## src/rtl/triangle_setup_pkg.sv

```systemverilog
// Shared definitions for the triangle setup block.
// Holds the controller state encoding, the word/coordinate/area widths,
// the datapath stage-enable bit positions and small min/max helpers.
package triangle_setup_pkg;

    localparam int COORD_W       = 8;
    localparam int WORD_W        = 16;
    localparam int AREA_W        = 17;
    localparam int WORDS_PER_TRI = 4;

    // Vertex differences need one extra bit for the sign; products double that.
    localparam int DIFF_W = COORD_W + 1;
    localparam int PROD_W = 2 * DIFF_W;

    // Bit positions inside the datapath stage-enable vector.
    localparam int STG_DIFF = 0;
    localparam int STG_MUL  = 1;
    localparam int STG_FIN  = 2;
    localparam int STG_N    = 3;

    typedef enum logic [2:0] {
        COLLECT,
        S_DIFF,
        S_MUL,
        S_FIN,
        PRESENT
    } state_t;

    function automatic logic [COORD_W-1:0] min3(input logic [COORD_W-1:0] a,
                                                input logic [COORD_W-1:0] b,
                                                input logic [COORD_W-1:0] c);
        logic [COORD_W-1:0] m;
        m = (a < b) ? a : b;
        return (c < m) ? c : m;
    endfunction

    function automatic logic [COORD_W-1:0] max3(input logic [COORD_W-1:0] a,
                                                input logic [COORD_W-1:0] b,
                                                input logic [COORD_W-1:0] c);
        logic [COORD_W-1:0] m;
        m = (a > b) ? a : b;
        return (c > m) ? c : m;
    endfunction

endpackage

```

## src/rtl/triangle_setup_if.sv

```systemverilog
// Bus between the triangle setup block and its neighbours.
// Front-end side : sipo_done, sipo_word (towards the block), sipo_restart (back).
// Rasterizer side: tri_valid plus the triangle fields (from the block), tri_ready (back).
// Status         : drop_count.
// Modport slave is the triangle setup block; modport master is its environment.
interface triangle_setup_if;
    import triangle_setup_pkg::*;

    logic                sipo_done;
    logic [WORD_W-1:0]   sipo_word;
    logic                sipo_restart;

    logic                tri_valid;
    logic                tri_ready;
    logic [COORD_W-1:0]  tri_x0, tri_y0, tri_x1, tri_y1, tri_x2, tri_y2;
    logic [WORD_W-1:0]   tri_color;
    logic [AREA_W-1:0]   tri_area2;
    logic [COORD_W-1:0]  tri_xmin, tri_xmax, tri_ymin, tri_ymax;
    logic                tri_flipped;
    logic [7:0]          drop_count;

    modport slave (
        input  sipo_done, sipo_word, tri_ready,
        output sipo_restart, tri_valid,
               tri_x0, tri_y0, tri_x1, tri_y1, tri_x2, tri_y2,
               tri_color, tri_area2, tri_xmin, tri_xmax, tri_ymin, tri_ymax,
               tri_flipped, drop_count
    );

    modport master (
        output sipo_done, sipo_word, tri_ready,
        input  sipo_restart, tri_valid,
               tri_x0, tri_y0, tri_x1, tri_y1, tri_x2, tri_y2,
               tri_color, tri_area2, tri_xmin, tri_xmax, tri_ymin, tri_ymax,
               tri_flipped, drop_count
    );

endinterface

```

## src/rtl/tri_setup_math.sv

```systemverilog
// Registered setup datapath: vertex differences, cross products, then
// signed area, winding flag and bounding box.
// Ports:
//   clk, rst            clock, synchronous active-high reset
//   stage_en_i          one enable per stage (STG_DIFF, STG_MUL, STG_FIN)
//   x0_i..y2_i          unsigned vertex coordinates, as collected
//   area2_o             |2*area|, registered at the finalize stage
//   flip_o              signed area was negative (v1/v2 must be swapped)
//   zero_o              current p - q is zero; valid while in the finalize stage
//   xmin_o..ymax_o      bounding box, registered at the finalize stage
module tri_setup_math
    import triangle_setup_pkg::*;
(
    input  logic               clk,
    input  logic               rst,
    input  logic [STG_N-1:0]   stage_en_i,
    input  logic [COORD_W-1:0] x0_i,
    input  logic [COORD_W-1:0] y0_i,
    input  logic [COORD_W-1:0] x1_i,
    input  logic [COORD_W-1:0] y1_i,
    input  logic [COORD_W-1:0] x2_i,
    input  logic [COORD_W-1:0] y2_i,
    output logic [AREA_W-1:0]  area2_o,
    output logic               flip_o,
    output logic               zero_o,
    output logic [COORD_W-1:0] xmin_o,
    output logic [COORD_W-1:0] xmax_o,
    output logic [COORD_W-1:0] ymin_o,
    output logic [COORD_W-1:0] ymax_o
);

    logic signed [DIFF_W-1:0] dx1_q, dy1_q, dx2_q, dy2_q;
    logic signed [PROD_W-1:0] p_q, q_q;
    logic signed [PROD_W-1:0] dx1_w, dy1_w, dx2_w, dy2_w;
    logic signed [PROD_W-1:0] a_w;
    logic        [PROD_W-1:0] abs_a_w;

    // Explicit sign extension keeps the products at full width.
    assign dx1_w = $signed({{DIFF_W{dx1_q[DIFF_W-1]}}, dx1_q});
    assign dy1_w = $signed({{DIFF_W{dy1_q[DIFF_W-1]}}, dy1_q});
    assign dx2_w = $signed({{DIFF_W{dx2_q[DIFF_W-1]}}, dx2_q});
    assign dy2_w = $signed({{DIFF_W{dy2_q[DIFF_W-1]}}, dy2_q});

    // |p|,|q| <= 255*255, so p - q stays within 18-bit signed range.
    assign a_w     = p_q - q_q;
    assign abs_a_w = a_w[PROD_W-1] ? -a_w : a_w;
    assign zero_o  = (a_w == '0);

    always_ff @(posedge clk) begin
        if (rst) begin
            dx1_q   <= '0;
            dy1_q   <= '0;
            dx2_q   <= '0;
            dy2_q   <= '0;
            p_q     <= '0;
            q_q     <= '0;
            area2_o <= '0;
            flip_o  <= 1'b0;
            xmin_o  <= '0;
            xmax_o  <= '0;
            ymin_o  <= '0;
            ymax_o  <= '0;
        end else begin
            if (stage_en_i[STG_DIFF]) begin
                dx1_q <= $signed({1'b0, x1_i}) - $signed({1'b0, x0_i});
                dy1_q <= $signed({1'b0, y1_i}) - $signed({1'b0, y0_i});
                dx2_q <= $signed({1'b0, x2_i}) - $signed({1'b0, x0_i});
                dy2_q <= $signed({1'b0, y2_i}) - $signed({1'b0, y0_i});
            end
            if (stage_en_i[STG_MUL]) begin
                p_q <= dx1_w * dy2_w;
                q_q <= dx2_w * dy1_w;
            end
            if (stage_en_i[STG_FIN]) begin
                area2_o <= AREA_W'(abs_a_w);
                flip_o  <= a_w[PROD_W-1];
                xmin_o  <= min3(x0_i, x1_i, x2_i);
                xmax_o  <= max3(x0_i, x1_i, x2_i);
                ymin_o  <= min3(y0_i, y1_i, y2_i);
                ymax_o  <= max3(y0_i, y1_i, y2_i);
            end
        end
    end

endmodule

```

## src/rtl/triangle_setup.sv

```systemverilog
// Triangle setup: collects four 16-bit words (v0, v1, v2, colour) from the
// serial-to-parallel front end, runs the three-stage setup datapath and
// presents the finished triangle to the rasterizer with valid/ready.
// Ports:
//   clk, rst   clock, synchronous active-high reset
//   bus        triangle_setup_if.slave: front-end word/restart handshake,
//              rasterizer valid/ready plus triangle fields, drop counter
// Parameter DROP_DEGENERATE: 1 discards zero-area triangles, 0 emits them.
//
// state   | meaning
// COLLECT | waiting for words; widx selects the slot for the next word
// S_DIFF  | register vertex differences
// S_MUL   | register cross products
// S_FIN   | register area/flip/bbox; drop or go present
// PRESENT | tri_valid high, outputs frozen until tri_ready
module triangle_setup
    import triangle_setup_pkg::*;
#(
    parameter bit DROP_DEGENERATE = 1'b1
) (
    input  logic            clk,
    input  logic            rst,
    triangle_setup_if.slave bus
);

    state_t            state_q, state_d;
    logic [1:0]        widx_q, widx_d;
    logic              restart_q, restart_d;
    logic [7:0]        drop_q, drop_d;
    logic              store_en;
    logic [STG_N-1:0]  stage_en;

    logic [WORD_W-1:0] v0_q, v1_q, v2_q, color_q;

    logic [AREA_W-1:0]  area2;
    logic               flip, area_zero;
    logic [COORD_W-1:0] xmin, xmax, ymin, ymax;

    always_comb begin
        state_d   = state_q;
        widx_d    = widx_q;
        restart_d = 1'b0;
        drop_d    = drop_q;
        store_en  = 1'b0;
        stage_en  = '0;
        case (state_q)
            COLLECT: begin
                if (bus.sipo_done) begin
                    store_en = 1'b1;
                    if (widx_q != 2'(WORDS_PER_TRI - 1)) begin
                        widx_d    = widx_q + 2'd1;
                        restart_d = 1'b1;
                    end else begin
                        widx_d  = '0;
                        state_d = S_DIFF;
                    end
                end
            end
            S_DIFF: begin
                stage_en[STG_DIFF] = 1'b1;
                state_d            = S_MUL;
            end
            S_MUL: begin
                stage_en[STG_MUL] = 1'b1;
                state_d           = S_FIN;
            end
            S_FIN: begin
                stage_en[STG_FIN] = 1'b1;
                if (area_zero && DROP_DEGENERATE) begin
                    if (drop_q != 8'hFF) begin
                        drop_d = drop_q + 8'd1;
                    end
                    restart_d = 1'b1;
                    state_d   = COLLECT;
                end else begin
                    state_d = PRESENT;
                end
            end
            PRESENT: begin
                if (bus.tri_ready) begin
                    restart_d = 1'b1;
                    state_d   = COLLECT;
                end
            end
            default: state_d = COLLECT;
        endcase
    end

    always_ff @(posedge clk) begin
        if (rst) begin
            state_q   <= COLLECT;
            widx_q    <= '0;
            restart_q <= 1'b0;
            drop_q    <= '0;
        end else begin
            state_q   <= state_d;
            widx_q    <= widx_d;
            restart_q <= restart_d;
            drop_q    <= drop_d;
        end
    end

    always_ff @(posedge clk) begin
        if (rst) begin
            v0_q    <= '0;
            v1_q    <= '0;
            v2_q    <= '0;
            color_q <= '0;
        end else if (store_en) begin
            case (widx_q)
                2'd0:    v0_q    <= bus.sipo_word;
                2'd1:    v1_q    <= bus.sipo_word;
                2'd2:    v2_q    <= bus.sipo_word;
                default: color_q <= bus.sipo_word;
            endcase
        end
    end

    tri_setup_math u_math (
        .clk        (clk),
        .rst        (rst),
        .stage_en_i (stage_en),
        .x0_i       (v0_q[WORD_W-1:COORD_W]),
        .y0_i       (v0_q[COORD_W-1:0]),
        .x1_i       (v1_q[WORD_W-1:COORD_W]),
        .y1_i       (v1_q[COORD_W-1:0]),
        .x2_i       (v2_q[WORD_W-1:COORD_W]),
        .y2_i       (v2_q[COORD_W-1:0]),
        .area2_o    (area2),
        .flip_o     (flip),
        .zero_o     (area_zero),
        .xmin_o     (xmin),
        .xmax_o     (xmax),
        .ymin_o     (ymin),
        .ymax_o     (ymax)
    );

    // Winding correction is applied on the way out; the slots keep arrival order.
    assign bus.tri_x0      = v0_q[WORD_W-1:COORD_W];
    assign bus.tri_y0      = v0_q[COORD_W-1:0];
    assign bus.tri_x1      = flip ? v2_q[WORD_W-1:COORD_W] : v1_q[WORD_W-1:COORD_W];
    assign bus.tri_y1      = flip ? v2_q[COORD_W-1:0]      : v1_q[COORD_W-1:0];
    assign bus.tri_x2      = flip ? v1_q[WORD_W-1:COORD_W] : v2_q[WORD_W-1:COORD_W];
    assign bus.tri_y2      = flip ? v1_q[COORD_W-1:0]      : v2_q[COORD_W-1:0];
    assign bus.tri_color   = color_q;
    assign bus.tri_area2   = area2;
    assign bus.tri_flipped = flip;
    assign bus.tri_xmin    = xmin;
    assign bus.tri_xmax    = xmax;
    assign bus.tri_ymin    = ymin;
    assign bus.tri_ymax    = ymax;

    assign bus.tri_valid    = (state_q == PRESENT);
    assign bus.sipo_restart = restart_q;
    assign bus.drop_count   = drop_q;

endmodule
```

## src/flat_wrapper.sv

```systemverilog
// flat-port wrapper written by rule: the top's interface ports become plain ports
module triangle_setup_flat import triangle_setup_pkg::*;
#(
    parameter bit DROP_DEGENERATE = 1'b1
)
  (clk, rst, bus_sipo_done, bus_sipo_word, bus_tri_ready, bus_sipo_restart, bus_tri_valid, bus_tri_x0, bus_tri_y0, bus_tri_x1, bus_tri_y1, bus_tri_x2, bus_tri_y2, bus_tri_color, bus_tri_area2, bus_tri_xmin, bus_tri_xmax, bus_tri_ymin, bus_tri_ymax, bus_tri_flipped, bus_drop_count);
  triangle_setup_if bus_i ();
  input  logic clk;
  input  logic rst;
  input wire logic [$bits(bus_i.sipo_done)-1:0] bus_sipo_done;
  input wire logic [$bits(bus_i.sipo_word)-1:0] bus_sipo_word;
  input wire logic [$bits(bus_i.tri_ready)-1:0] bus_tri_ready;
  output wire logic [$bits(bus_i.sipo_restart)-1:0] bus_sipo_restart;
  output wire logic [$bits(bus_i.tri_valid)-1:0] bus_tri_valid;
  output wire logic [$bits(bus_i.tri_x0)-1:0] bus_tri_x0;
  output wire logic [$bits(bus_i.tri_y0)-1:0] bus_tri_y0;
  output wire logic [$bits(bus_i.tri_x1)-1:0] bus_tri_x1;
  output wire logic [$bits(bus_i.tri_y1)-1:0] bus_tri_y1;
  output wire logic [$bits(bus_i.tri_x2)-1:0] bus_tri_x2;
  output wire logic [$bits(bus_i.tri_y2)-1:0] bus_tri_y2;
  output wire logic [$bits(bus_i.tri_color)-1:0] bus_tri_color;
  output wire logic [$bits(bus_i.tri_area2)-1:0] bus_tri_area2;
  output wire logic [$bits(bus_i.tri_xmin)-1:0] bus_tri_xmin;
  output wire logic [$bits(bus_i.tri_xmax)-1:0] bus_tri_xmax;
  output wire logic [$bits(bus_i.tri_ymin)-1:0] bus_tri_ymin;
  output wire logic [$bits(bus_i.tri_ymax)-1:0] bus_tri_ymax;
  output wire logic [$bits(bus_i.tri_flipped)-1:0] bus_tri_flipped;
  output wire logic [$bits(bus_i.drop_count)-1:0] bus_drop_count;
  assign bus_i.sipo_done = bus_sipo_done;
  assign bus_i.sipo_word = bus_sipo_word;
  assign bus_i.tri_ready = bus_tri_ready;
  assign bus_sipo_restart = bus_i.sipo_restart;
  assign bus_tri_valid = bus_i.tri_valid;
  assign bus_tri_x0 = bus_i.tri_x0;
  assign bus_tri_y0 = bus_i.tri_y0;
  assign bus_tri_x1 = bus_i.tri_x1;
  assign bus_tri_y1 = bus_i.tri_y1;
  assign bus_tri_x2 = bus_i.tri_x2;
  assign bus_tri_y2 = bus_i.tri_y2;
  assign bus_tri_color = bus_i.tri_color;
  assign bus_tri_area2 = bus_i.tri_area2;
  assign bus_tri_xmin = bus_i.tri_xmin;
  assign bus_tri_xmax = bus_i.tri_xmax;
  assign bus_tri_ymin = bus_i.tri_ymin;
  assign bus_tri_ymax = bus_i.tri_ymax;
  assign bus_tri_flipped = bus_i.tri_flipped;
  assign bus_drop_count = bus_i.drop_count;
  triangle_setup #(.DROP_DEGENERATE(DROP_DEGENERATE)) u_core (.clk(clk), .rst(rst), .bus(bus_i));
endmodule
```

## config.mk

```make
export PLATFORM = ihp-sg13g2
export DESIGN_NAME = triangle_setup_flat
export DESIGN_NICKNAME = d
export VERILOG_FILES = /design/src/rtl/triangle_setup_pkg.sv /design/src/rtl/triangle_setup_if.sv /design/src/rtl/tri_setup_math.sv /design/src/rtl/triangle_setup.sv /design/src/flat_wrapper.sv
export SDC_FILE = /design/constraint.sdc
export NUM_CORES = 1
export LEC_CHECK = 0
export ABC_AREA = 1
export BUFFER_PORTS_ARGS = -buffer_cell sg13g2_buf_1
export CORE_UTILIZATION = 35
export DETAILED_ROUTE_END_ITERATION = 6
export GPL_ROUTABILITY_DRIVEN = 0
export PLACE_DENSITY = 0.6
export SLEW_MARGIN = 25
export SYNTH_ARGS = -nofsm -noshare
export SYNTH_HDL_FRONTEND = slang
export SYNTH_SLANG_ARGS = --single-unit
```

## constraint.sdc

```tcl
create_clock -name clk -period 3.5 [get_ports clk]
set_input_delay 0.7 -clock clk [delete_from_list [all_inputs] [get_ports clk]]
set_output_delay 0.7 -clock clk [all_outputs]
set_load 0.02 [all_outputs]
```

==> impl_metrics.yaml, run 1 <==
outcome:
  status: "finished, violations left"
  violations: "max-fanout violations"
grt:
  metal3_usage_pct: 13.12
  global_route.usage.metal2_pct: 17.73
  grt_pass1_vias: 17466
  grt_busiest_layer: "Metal2"
  grt.overflow.total: 0
  globalRouteTotalUtil_pct: 7.623
  grt_max_degree: 17
  antenna_found_initial: 0
  grt_pass1_wl_mm: 110.3
  metal4_usage_pct: 0.02807
die:
  die_y_um: 345.6
  io_pins: 144
  start_util_pct: 35.58
  nWellTaps: 0
  dieArea_um2: 119500
  placementRows: 81
  fp.coreArea_um2: 94940
  die_w_um: 345.6
setup_path:
  cp.arrival_ns: 3.28
  r2r_end: "u_core.u_math.xmax_o[3]"
  reg2reg_from: "u_core.v0_q[9]"
  r2r_cells: 26
  cp-start-kind: "flip-flop"
  crit_path_max_fanout: 8
  end_kind: "flip-flop"
  worstPathRequired_ns: 3.67
  worst-r2r-setup-slack_ns: 0.40
  path_class: "flip-flop to flip-flop"
sta:
  slew_headroom_pct: 80.52
  report.final.slew_viol_count: 0
  setup_viol: 0
  drv_fanout: 1
  period_share_pct: 88.69
  worst_pin_slew_ns: 0.4884
  skew_ns: 0.01498
  max_clock_freq_ghz: 0.3222
  fin_crit_ns: 3.104
  rsz0062_at_grt: "false"
  hold_viol: 0
  fin_tns_setup_ns: 0
layout:
  final_cells: 3118
  final_common_cell: "nand2_1"
  drive_gt1_share_pct: 4.554
  diodes: 0
  multi_input_area_um2: 20130
  nNetsFinal: 3132
  seq_area_um2: 9798
  final.fill_count: 6287
  syn_to_final_growth_pct: 10.67
  layout_common_cells: "nand2_1 (496), inv_1 (298), o21ai_1 (289)"
drt:
  ant_nets: 0
  wirelength_metal2_mm: 35.04
  initialDrtViolationCount: 845
  route.metal3.wl_mm: 33.11
  route.metal4.wl_mm: 1.944
  via_count: 17359
  post-route-drc-count: 0
  avgViaCountPerCell: 5.567
  routed_wl_mm: 70.10
  drt-pass1-iter-count: 4
  wl_per_cell_um: 22.48
clock_tree:
  clockRootBuffer: "buf_16"
  clkTransAtPathRegs_ns: 0.02
  cts_tree: "built"
  cts_sinks: 200
  cts_buffer_depth: 3
  htree_levels: 5
  clock_latency_ns: 0.31
  hold_buffers: 0
  numCtsBuffers: 49
synthesis:
  yosysTopAreaCell: "dfrbpq_1"
  synthesis.area_um2: 33780
  yosys_warnings: 1
  postSynthCellCount: 2768
  syn_area_per_cell_um2: 12.20
  yosys-top-cells-area: "dfrbpq_1 (29%), xnor2_1 (11%), nand2_1 (11%)"
  synth-main-ff-cell: "dfrbpq_1"
  synthDistinctLibCells: 35
  synth-seq-cells: 200
  ys_seq_area_share_pct: 29.01
  synth_top_cell_area_share_pct: 29.01
run:
  max_cap_violations: 0
place:
  numPortBuffers: 143
  dp.cells: 3059
  hpwlAfterDp_mm: 58.26
min_path:
  worstHoldStart: "u_core.state_q[0]"
  hp-class: "flip-flop to flip-flop"
  min_to: "u_core.state_q[0]"
  hold_depth: 1
pwr:
  p_leak_nw: 3715
  irDropWorstVdd_mv: 36.87
  power_density_nw_per_um2: 308.7
## flip-flops by register name (all words and copies together) (netlist names), 9 cells and up
name,count
u_core.u_math.dx2_q,9
u_core.v1_q,16
u_core.u_math.dy1_q,9
u_core.v0_q,16
u_core.v2_q,16
u_core.bus.tri_color,16
u_core.u_math.p_q,18
u_core.u_math.dx1_q,9
u_core.u_math.q_q,18
u_core.u_math.area2_o,17
u_core.u_math.dy2_q,9
## layer usage
layer | share of wire, % | up-vias
Metal3 | 47 | 286
Metal2 | 50 | 7640
Metal1 | - | 9433
Metal4 | 2.8 | 0
Metal5 | 0 | -
## metrics by stage
stage | setup slack [ns] | hold WS [ns] | power [mW] | utilization [%] | area (um^2)
after global routing | 0.03577 | 0.2941 | 12.34 | 39.37 | 37380
after floorplan | 0.9336 | 0.2519 | 7.810 | - | 35220
after global placement | 0.4054 | 0.2741 | 8.630 | 36.96 | 35090
final | 0.3959 | 0.2712 | 11.54 | 39.37 | 37380
after CTS | 0.3690 | 0.2779 | 11.57 | 39.35 | 37360
after detailed placement | 0.4055 | 0.2719 | 8.656 | 36.96 | 35090
## power by group
group | internal [mW] | switching, mW | total (mW)
clock network | 2.04 | 0.844 | 2.88
logic | 1.82 | 2.97 | 4.80
registers | 3.56 | 0.304 | 3.86
total | 7.41 | 4.12 | 11.5
## cell usage after synthesis (36+ instances only)
library cell and n:
xnor2_1 255, a21oi_1 283, a21o_1 36, nor2_1 171, nor2b_1 55, nand2_2 53, inv_1 290, nand3_1 125
dfrbpq_1 200, nand2b_1 51, o21ai_1 289, nand2_1 497, xor2_1 127, buf_1 129
## worst max-delay path, stage by stage, from the launching register on
cell and delay, ns:
dfrbpq_1 0.26, xor2_1 0.13, inv_1 0.07, a21oi_1 0.09, nor2_1 0.07, a21oi_1 0.06, o21ai_1 0.15, inv_1 0.05
a21oi_1 0.10, inv_1 0.05, o21ai_1 0.13, nand2_1 0.07, o21ai_1 0.07, nand2_1 0.08, o21ai_1 0.17, buf_1 0.22
buf_1 0.19, o21ai_1 0.12, nand2b_1 0.10, nand3_1 0.05, nand3_1 0.08, nand2_1 0.05, a21o_1 0.18, nand2_1 0.20
nand2_1 0.07, nand3_1 0.08, a21oi_1 0.07
## worst max-delay path by stage
stage                                      start                        to  slack, ns  cells past startpoint
after global placement      u_core.u_math.q_q[1]  u_core.u_math.area2_o[4]       0.41                     27
after CTS                         u_core.v0_q[9]   u_core.u_math.xmin_o[4]       0.37                     29
final                             u_core.v0_q[9]   u_core.u_math.xmax_o[3]       0.40                     26
after detailed placement          u_core.v0_q[9]   u_core.u_math.xmin_o[4]       0.41                     29
after floorplan           u_core.u_math.dy1_q[1]     u_core.u_math.q_q[16]       0.93                     25
after global routing              u_core.v0_q[9]   u_core.u_math.xmin_o[3]       0.04                     30
## kinds of logic after synthesis
| group | count (synthesis) | share of synthesized area, % |
|---|---|---|
| buffers and inverters | 492 | 11.38 |
| DFF | 200 | 29.01 |
| other | 1 | 0.02149 |
| xor gates and xnor gates | 382 | 16.42 |
| AOI/OAI and AO/OA | 644 | 17.97 |
| and+or+nand+nor | 1049 | 25.20 |
## layout make-up
cell class                 instances  area share (%)
clock buffer                      49           5.946
timing repair buffer             290           5.655
inverter                         296           4.339
clock inverter                     8          0.1165
sequential                       200           26.21
tie                              200           3.883
multi-input combinational       2075           53.85
## timing repair
action,CTS,global route
setup endpoints to repair,0,8
resized for setup,0,1
setup buffers,0,2
No activity file was read; power rests on OpenSTA's default activity.
==> run 2, diff against run 1 <==
--- a/config.mk
+++ b/config.mk
@@ -7,10 +7,11 @@
 export LEC_CHECK = 0
 export ABC_AREA = 1
 export BUFFER_PORTS_ARGS = -buffer_cell sg13g2_buf_1
+export CORE_MARGIN = 24
 export CORE_UTILIZATION = 35
 export DETAILED_ROUTE_END_ITERATION = 6
 export GPL_ROUTABILITY_DRIVEN = 0
-export PLACE_DENSITY = 0.6
+export PLACE_DENSITY = 0.62
 export SLEW_MARGIN = 25
 export SYNTH_ARGS = -nofsm -noshare
 export SYNTH_HDL_FRONTEND = slang
==> run 2 against run 1 <==
  * The run still ends with max-fanout violations unresolved
  * Utilization is essentially flat
  * Global-route usage shrank 0.59 points
  * Worst setup slack lost 0.016 ns
  * Flip-flop and latch count is the same
  * First-iteration DRC count shrank 21%
  * Register-to-register slack lost 0.02 ns
  * Cell count is essentially flat
  * Sequential power is essentially flat
  * Via count shrank 0.68%
  * Critical endpoint is now u_core.u_math.xmax_o[5]
==> impl_metrics.yaml, run 2 (synthesis gave the netlist of run 1 again) <==
outcome:
  status: "finished, violations left"
  violations: "max-fanout violations"
layout:
  stdcell_area_um2: 37390
  final_cells: 3121
  fin_util_pct: 39.33
  diodes: 0
  layout_common_cells: "nand2_1 (496), inv_1 (298), buf_1 (292)"
  drive_gt1_share_pct: 4.422
  syn_to_final_growth_pct: 10.72
  final_common_cell: "nand2_1"
  nNetsFinal: 3135
  largest_registers: "u_core.u_math.p_q (18), u_core.u_math.q_q (18), u_core.u_math.area2_o (17)"
setup_path:
  worstPathRequired_ns: 3.67
  crit_path_max_fanout: 8
  cp-start-kind: "flip-flop"
  path_class: "flip-flop to flip-flop"
  end_kind: "flip-flop"
  cp.arrival_ns: 3.29
place:
  pre_cts_ws_ns: 0.3670
  hpwlAfterDp_mm: 57.72
  dp.cells: 3058
  numPortBuffers: 143
  dpl_cell_area_um2: 35080
grt:
  grt_max_degree: 17
  grt_pass1_wl_mm: 108.2
  grt_pass1_vias: 17407
  antenna_found_initial: 0
  globalRouteTotalUtil_pct: 7.036
  grt.overflow.total: 0
die:
  dieArea_um2: 128600
  io_pins: 144
  die_w_um: 358.6
  die_y_um: 358.6
  fp.coreArea_um2: 95090
  placementRows: 81
  nWellTaps: 0
  start_util_pct: 35.52
drt:
  post-route-drc-count: 0
  wl_per_cell_um: 22.17
  initialDrtViolationCount: 665
  via_count: 17241
  ant_nets: 0
  routed_wl_mm: 69.20
  drt-pass1-iter-count: 5
  avgViaCountPerCell: 5.524
clock_tree:
  clockRootBuffer: "buf_16"
  htree_levels: 5
  hold_buffers: 0
  cts_buffer_depth: 3
  cts_tree: "built"
  cts_sinks: 200
  clkTransAtPathRegs_ns: 0.02
  numCtsBuffers: 49
  clock_latency_ns: 0.31
sta:
  hold_viol: 0
  period_share_pct: 89.16
  max_clock_freq_ghz: 0.3205
  worst_hold_slack_ns: 0.2725
  worst_slack_ns: 0.3795
  fin_crit_ns: 3.121
  skew_ns: 0.01796
  worst_pin_slew_ns: 0.3603
  slew_headroom_pct: 85.63
  report.final.slew_viol_count: 0
  drv_fanout: 1
  rsz0062_at_grt: "false"
  setup_viol: 0
  fin_tns_setup_ns: 0
min_path:
  hp-class: "flip-flop to flip-flop"
pwr:
  fin_total_pwr_mw: 11.62
  irDropWorstVdd_mv: 10.12
  p_leak_nw: 3725
  power_density_nw_per_um2: 310.8
run:
  max_cap_violations: 0
## run 2: cell types whose count changed in the layout (fill, tap and decap cells not counted)
cell,previous run,this run
buf_2,5,1
buf_1,285,292
## run 2: area by class of cell
type / count / area, um^2
Fill cell: 6306 / 57690
Clock buffer: 49 / 2223
Timing Repair Buffer: 293 / 2128
Clock inverter: 8 / 43.55
Tie cell: 200 / 1452
Multi-Input combinational cell: 2075 / 20130
Inverter: 296 / 1622
Sequential cell: 200 / 9798
## run 2: repair_timing
item / CTS / global route
resized for setup: 0 / 1
setup buffers: 0 / 6
endpoints found under the setup margin: 0 / 12
## run 2: per-layer routing
layer / vias up / GRT usage, % / part of all wire, % / wire [um]
Metal3: 247 / 13.04 / 50 / 34270
Metal2: 7556 / 15.16 / 48 / 33210
Metal4: 6 / 0.09206 / 2.4 / 1660
Metal1: 9432 / - / - / -
Metal5: - / 0 / 0.079 / 55
## run 2: critical path: stages, from the launching register on
cell,delay (ns)
dfrbpq_1,0.26
xor2_1,0.14
inv_1,0.07
a21oi_1,0.10
nor2_1,0.07
a21oi_1,0.06
o21ai_1,0.16
inv_1,0.06
a21oi_1,0.12
inv_1,0.05
o21ai_1,0.13
nand2_1,0.07
o21ai_1,0.07
nand2_1,0.08
o21ai_1,0.15
buf_1,0.24
o21ai_1,0.17
nand3_1,0.09
nand3_1,0.08
nand3_1,0.05
nand3_1,0.08
nand2_1,0.04
a21o_1,0.19
nand2_1,0.21
nand2_1,0.07
nand3_1,0.10
a21oi_1,0.08
## run 2: report_power, final
part           switching [mW]  internal (mW)  total, mW
sequential              0.313           3.56       3.87
combinational            3.04           1.84       4.88
clock                   0.835           2.03       2.87
total                    4.19           7.43       11.6
## run 2: final timing paths
kind	end	slack, ns	cells after the start	from
worst max register to register	u_core.u_math.xmax_o[5]	0.38	26	u_core.v0_q[9]
worst min-delay path	u_core.state_q[0]	0.27	1	u_core.state_q[0]
worst max-delay path	u_core.u_math.xmax_o[5]	0.38	26	u_core.v0_q[9]
worst min register to register	u_core.state_q[0]	0.27	1	u_core.state_q[0]
==> run 3, diff against run 2 <==
--- a/config.mk
+++ b/config.mk
@@ -8,10 +8,11 @@
 export ABC_AREA = 1
 export BUFFER_PORTS_ARGS = -buffer_cell sg13g2_buf_1
 export CORE_MARGIN = 24
-export CORE_UTILIZATION = 35
+export CORE_UTILIZATION = 60
 export DETAILED_ROUTE_END_ITERATION = 6
 export GPL_ROUTABILITY_DRIVEN = 0
-export PLACE_DENSITY = 0.62
+export HOLD_SLACK_MARGIN = 0.02
+export PLACE_DENSITY = 0.91
 export SLEW_MARGIN = 25
 export SYNTH_ARGS = -nofsm -noshare
 export SYNTH_HDL_FRONTEND = slang
==> run 3 against run 2 <==
  * Wire length grew 7.1%
  * The flow still finishes with violations (max-fanout violations)
  * Sequential power is essentially flat
  * Final area shrank 1.8%
  * First-iteration DRC count grew to 2.6 times the previous value
  * Flip-flop and latch count is the same
  * Non-clock buffer count grew 3
  * Worst setup slack lost 0.12 ns
  * Via count grew 11%
  * Clock power shrank 25%
  * Combinational power is essentially flat
  * Largest power group unchanged
==> impl_metrics.yaml, run 3 (synthesis gave the netlist of run 1 again) <==
outcome:
  status: "finished, violations left"
  violations: "max-fanout violations"
setup_path:
  r2r_cells: 27
  r2r_end: "u_core.u_math.xmax_o[6]"
  worstPathRequired_ns: 3.75
  cp-start-kind: "flip-flop"
  max_stage_delay_ns: 0.27
  worst-r2r-setup-slack_ns: 0.26
  path_class: "flip-flop to flip-flop"
  cpMaxStageDelayCell: "dfrbpq_1"
  end_kind: "flip-flop"
  crit_path_max_fanout: 8
  reg2reg_from: "u_core.v0_q[9]"
  cp.arrival_ns: 3.49
  critical_path.endpoint: "u_core.u_math.xmax_o[6]"
  startpoint: "u_core.v0_q[9]"
grt:
  grt_max_degree: 17
  globalRouteTotalUtil_pct: 11.75
  grt_pass1_wl_mm: 116.3
  metal3_usage_pct: 16.93
  grt_busiest_layer: "Metal2"
  grt_pass1_vias: 17826
  grt.overflow.total: 0
  antenna_found_initial: 0
  metal4_usage_pct: 1.233
  global_route.usage.metal2_pct: 30.37
sta:
  rsz0062_at_grt: "false"
  fin_crit_ns: 3.243
  slew_headroom_pct: 71.38
  period_share_pct: 92.65
  max_clock_freq_ghz: 0.3084
  fin_tns_setup_ns: 0
  drv_fanout: 1
  skew_ns: 0.02400
  hold_viol: 0
  worst_slack_ns: 0.2572
  setup_viol: 0
  worst_pin_slew_ns: 0.7176
  report.final.slew_viol_count: 0
die:
  die_y_um: 285.3
  nWellTaps: 0
  placementRows: 62
  io_pins: 144
  start_util_pct: 60.78
  fp.coreArea_um2: 55570
  die_w_um: 285.3
  dieArea_um2: 81370
clock_tree:
  clock_latency_ns: 0.38
  clkTransAtPathRegs_ns: 0.04
  cts_tree: "built"
  hold_buffers: 0
  numCtsBuffers: 49
  cts_sinks: 200
  htree_levels: 5
  clockRootBuffer: "buf_8"
  cts_buffer_depth: 3
layout:
  drive_gt1_share_pct: 4.577
  fin_util_pct: 66.07
  syn_to_final_growth_pct: 8.703
  final_common_cell: "nand2_1"
  largest_registers: "u_core.u_math.p_q (18), u_core.u_math.q_q (18), u_core.u_math.area2_o (17)"
  nNetsFinal: 3138
  layout_common_cells: "nand2_1 (495), inv_1 (298), buf_1 (291)"
  final_cells: 3124
  diodes: 0
run:
  max_cap_violations: 0
drt:
  initialDrtViolationCount: 1743
  via_count: 19092
  post-route-drc-count: 0
  routed_wl_mm: 74.13
  drt-pass1-iter-count: 5
  avgViaCountPerCell: 6.111
  ant_nets: 0
  wl_per_cell_um: 23.73
place:
  dp.cells: 3061
  numPortBuffers: 143
  hpwlAfterDp_mm: 58.82
  pre_cts_ws_ns: 0.3673
pwr:
  irDropWorstVdd_mv: 7.116
  p_leak_nw: 1384
  power_density_nw_per_um2: 296.7
min_path:
  hp-class: "flip-flop to flip-flop"
## run 3: cell types whose count changed in the layout (fill, tap and decap cells not counted), sizes merged
cell  delta
buf      +3
## run 3: final cells by class
| cell class | instances | area, um^2 |
|---|---|---|
| clock buffer | 49 | 1504 |
| inverter | 296 | 1622 |
| clock inverter | 8 | 43.55 |
| timing repair buffer | 296 | 2163 |
| fill | 2731 | 18860 |
| tie | 200 | 1452 |
| sequential | 200 | 9798 |
| multi-input combinational | 2075 | 20130 |
## run 3: stage by stage
| step | instance area [um^2] | power, mW | hold slack [ns] |
|---|---|---|---|
| detailed placement | 35110 | 8.562 | 0.2733 |
| global placement | 35110 | 8.339 | 0.2669 |
| global route | 36710 | 11.50 | 0.3040 |
| floorplan | 35220 | 7.810 | 0.2519 |
| finish | 36710 | 10.89 | 0.2809 |
| CTS | 36650 | 10.77 | 0.2811 |
## run 3: power breakdown
part / internal, mW / total [mW] / switching [mW]
sequential: 3.55 / 3.84 / 0.295
combinational: 1.80 / 4.90 / 3.10
clock: 1.37 / 2.15 / 0.780
total: 6.72 / 10.9 / 4.17
## run 3: worst min-delay path by stage
stage | start | to | slack [ns] | cells past startpoint
2_1_floorplan | u_core.state_q[0] | u_core.state_q[0] | 0.25 | 1
3_3_place_gp | u_core.state_q[0] | u_core.state_q[0] | 0.27 | 1
3_5_place_dp | u_core.state_q[0] | u_core.state_q[0] | 0.27 | 1
4_1_cts | u_core.state_q[0] | u_core.state_q[0] | 0.28 | 1
5_1_grt | u_core.state_q[0] | u_core.state_q[0] | 0.30 | 1
6_report | u_core.state_q[0] | u_core.state_q[0] | 0.28 | 1
## run 3: what timing repair did
action                     in CTS  in global routing
hold endpoints to repair        0                  0
setup buffers                   0                  6
gates resized for setup         0                  3
setup endpoints to repair       0                 17
## run 3: routing by layer
metal   vias to the layer above  routed length [um]
Metal2                     8371               36380
Metal4                       32                8130
Metal5                        -                 214
Metal1                     9428                   -
Metal3                     1261               29410
## run 3: critical path, delay by kind of cell (launching register included)
kind / cells / cell delay [ns]
compound gates: 10 / 1.22
xor+xnor: 1 / 0.17
buf+inv: 5 / 0.54
flops: 1 / 0.27
simple gates: 11 / 0.91
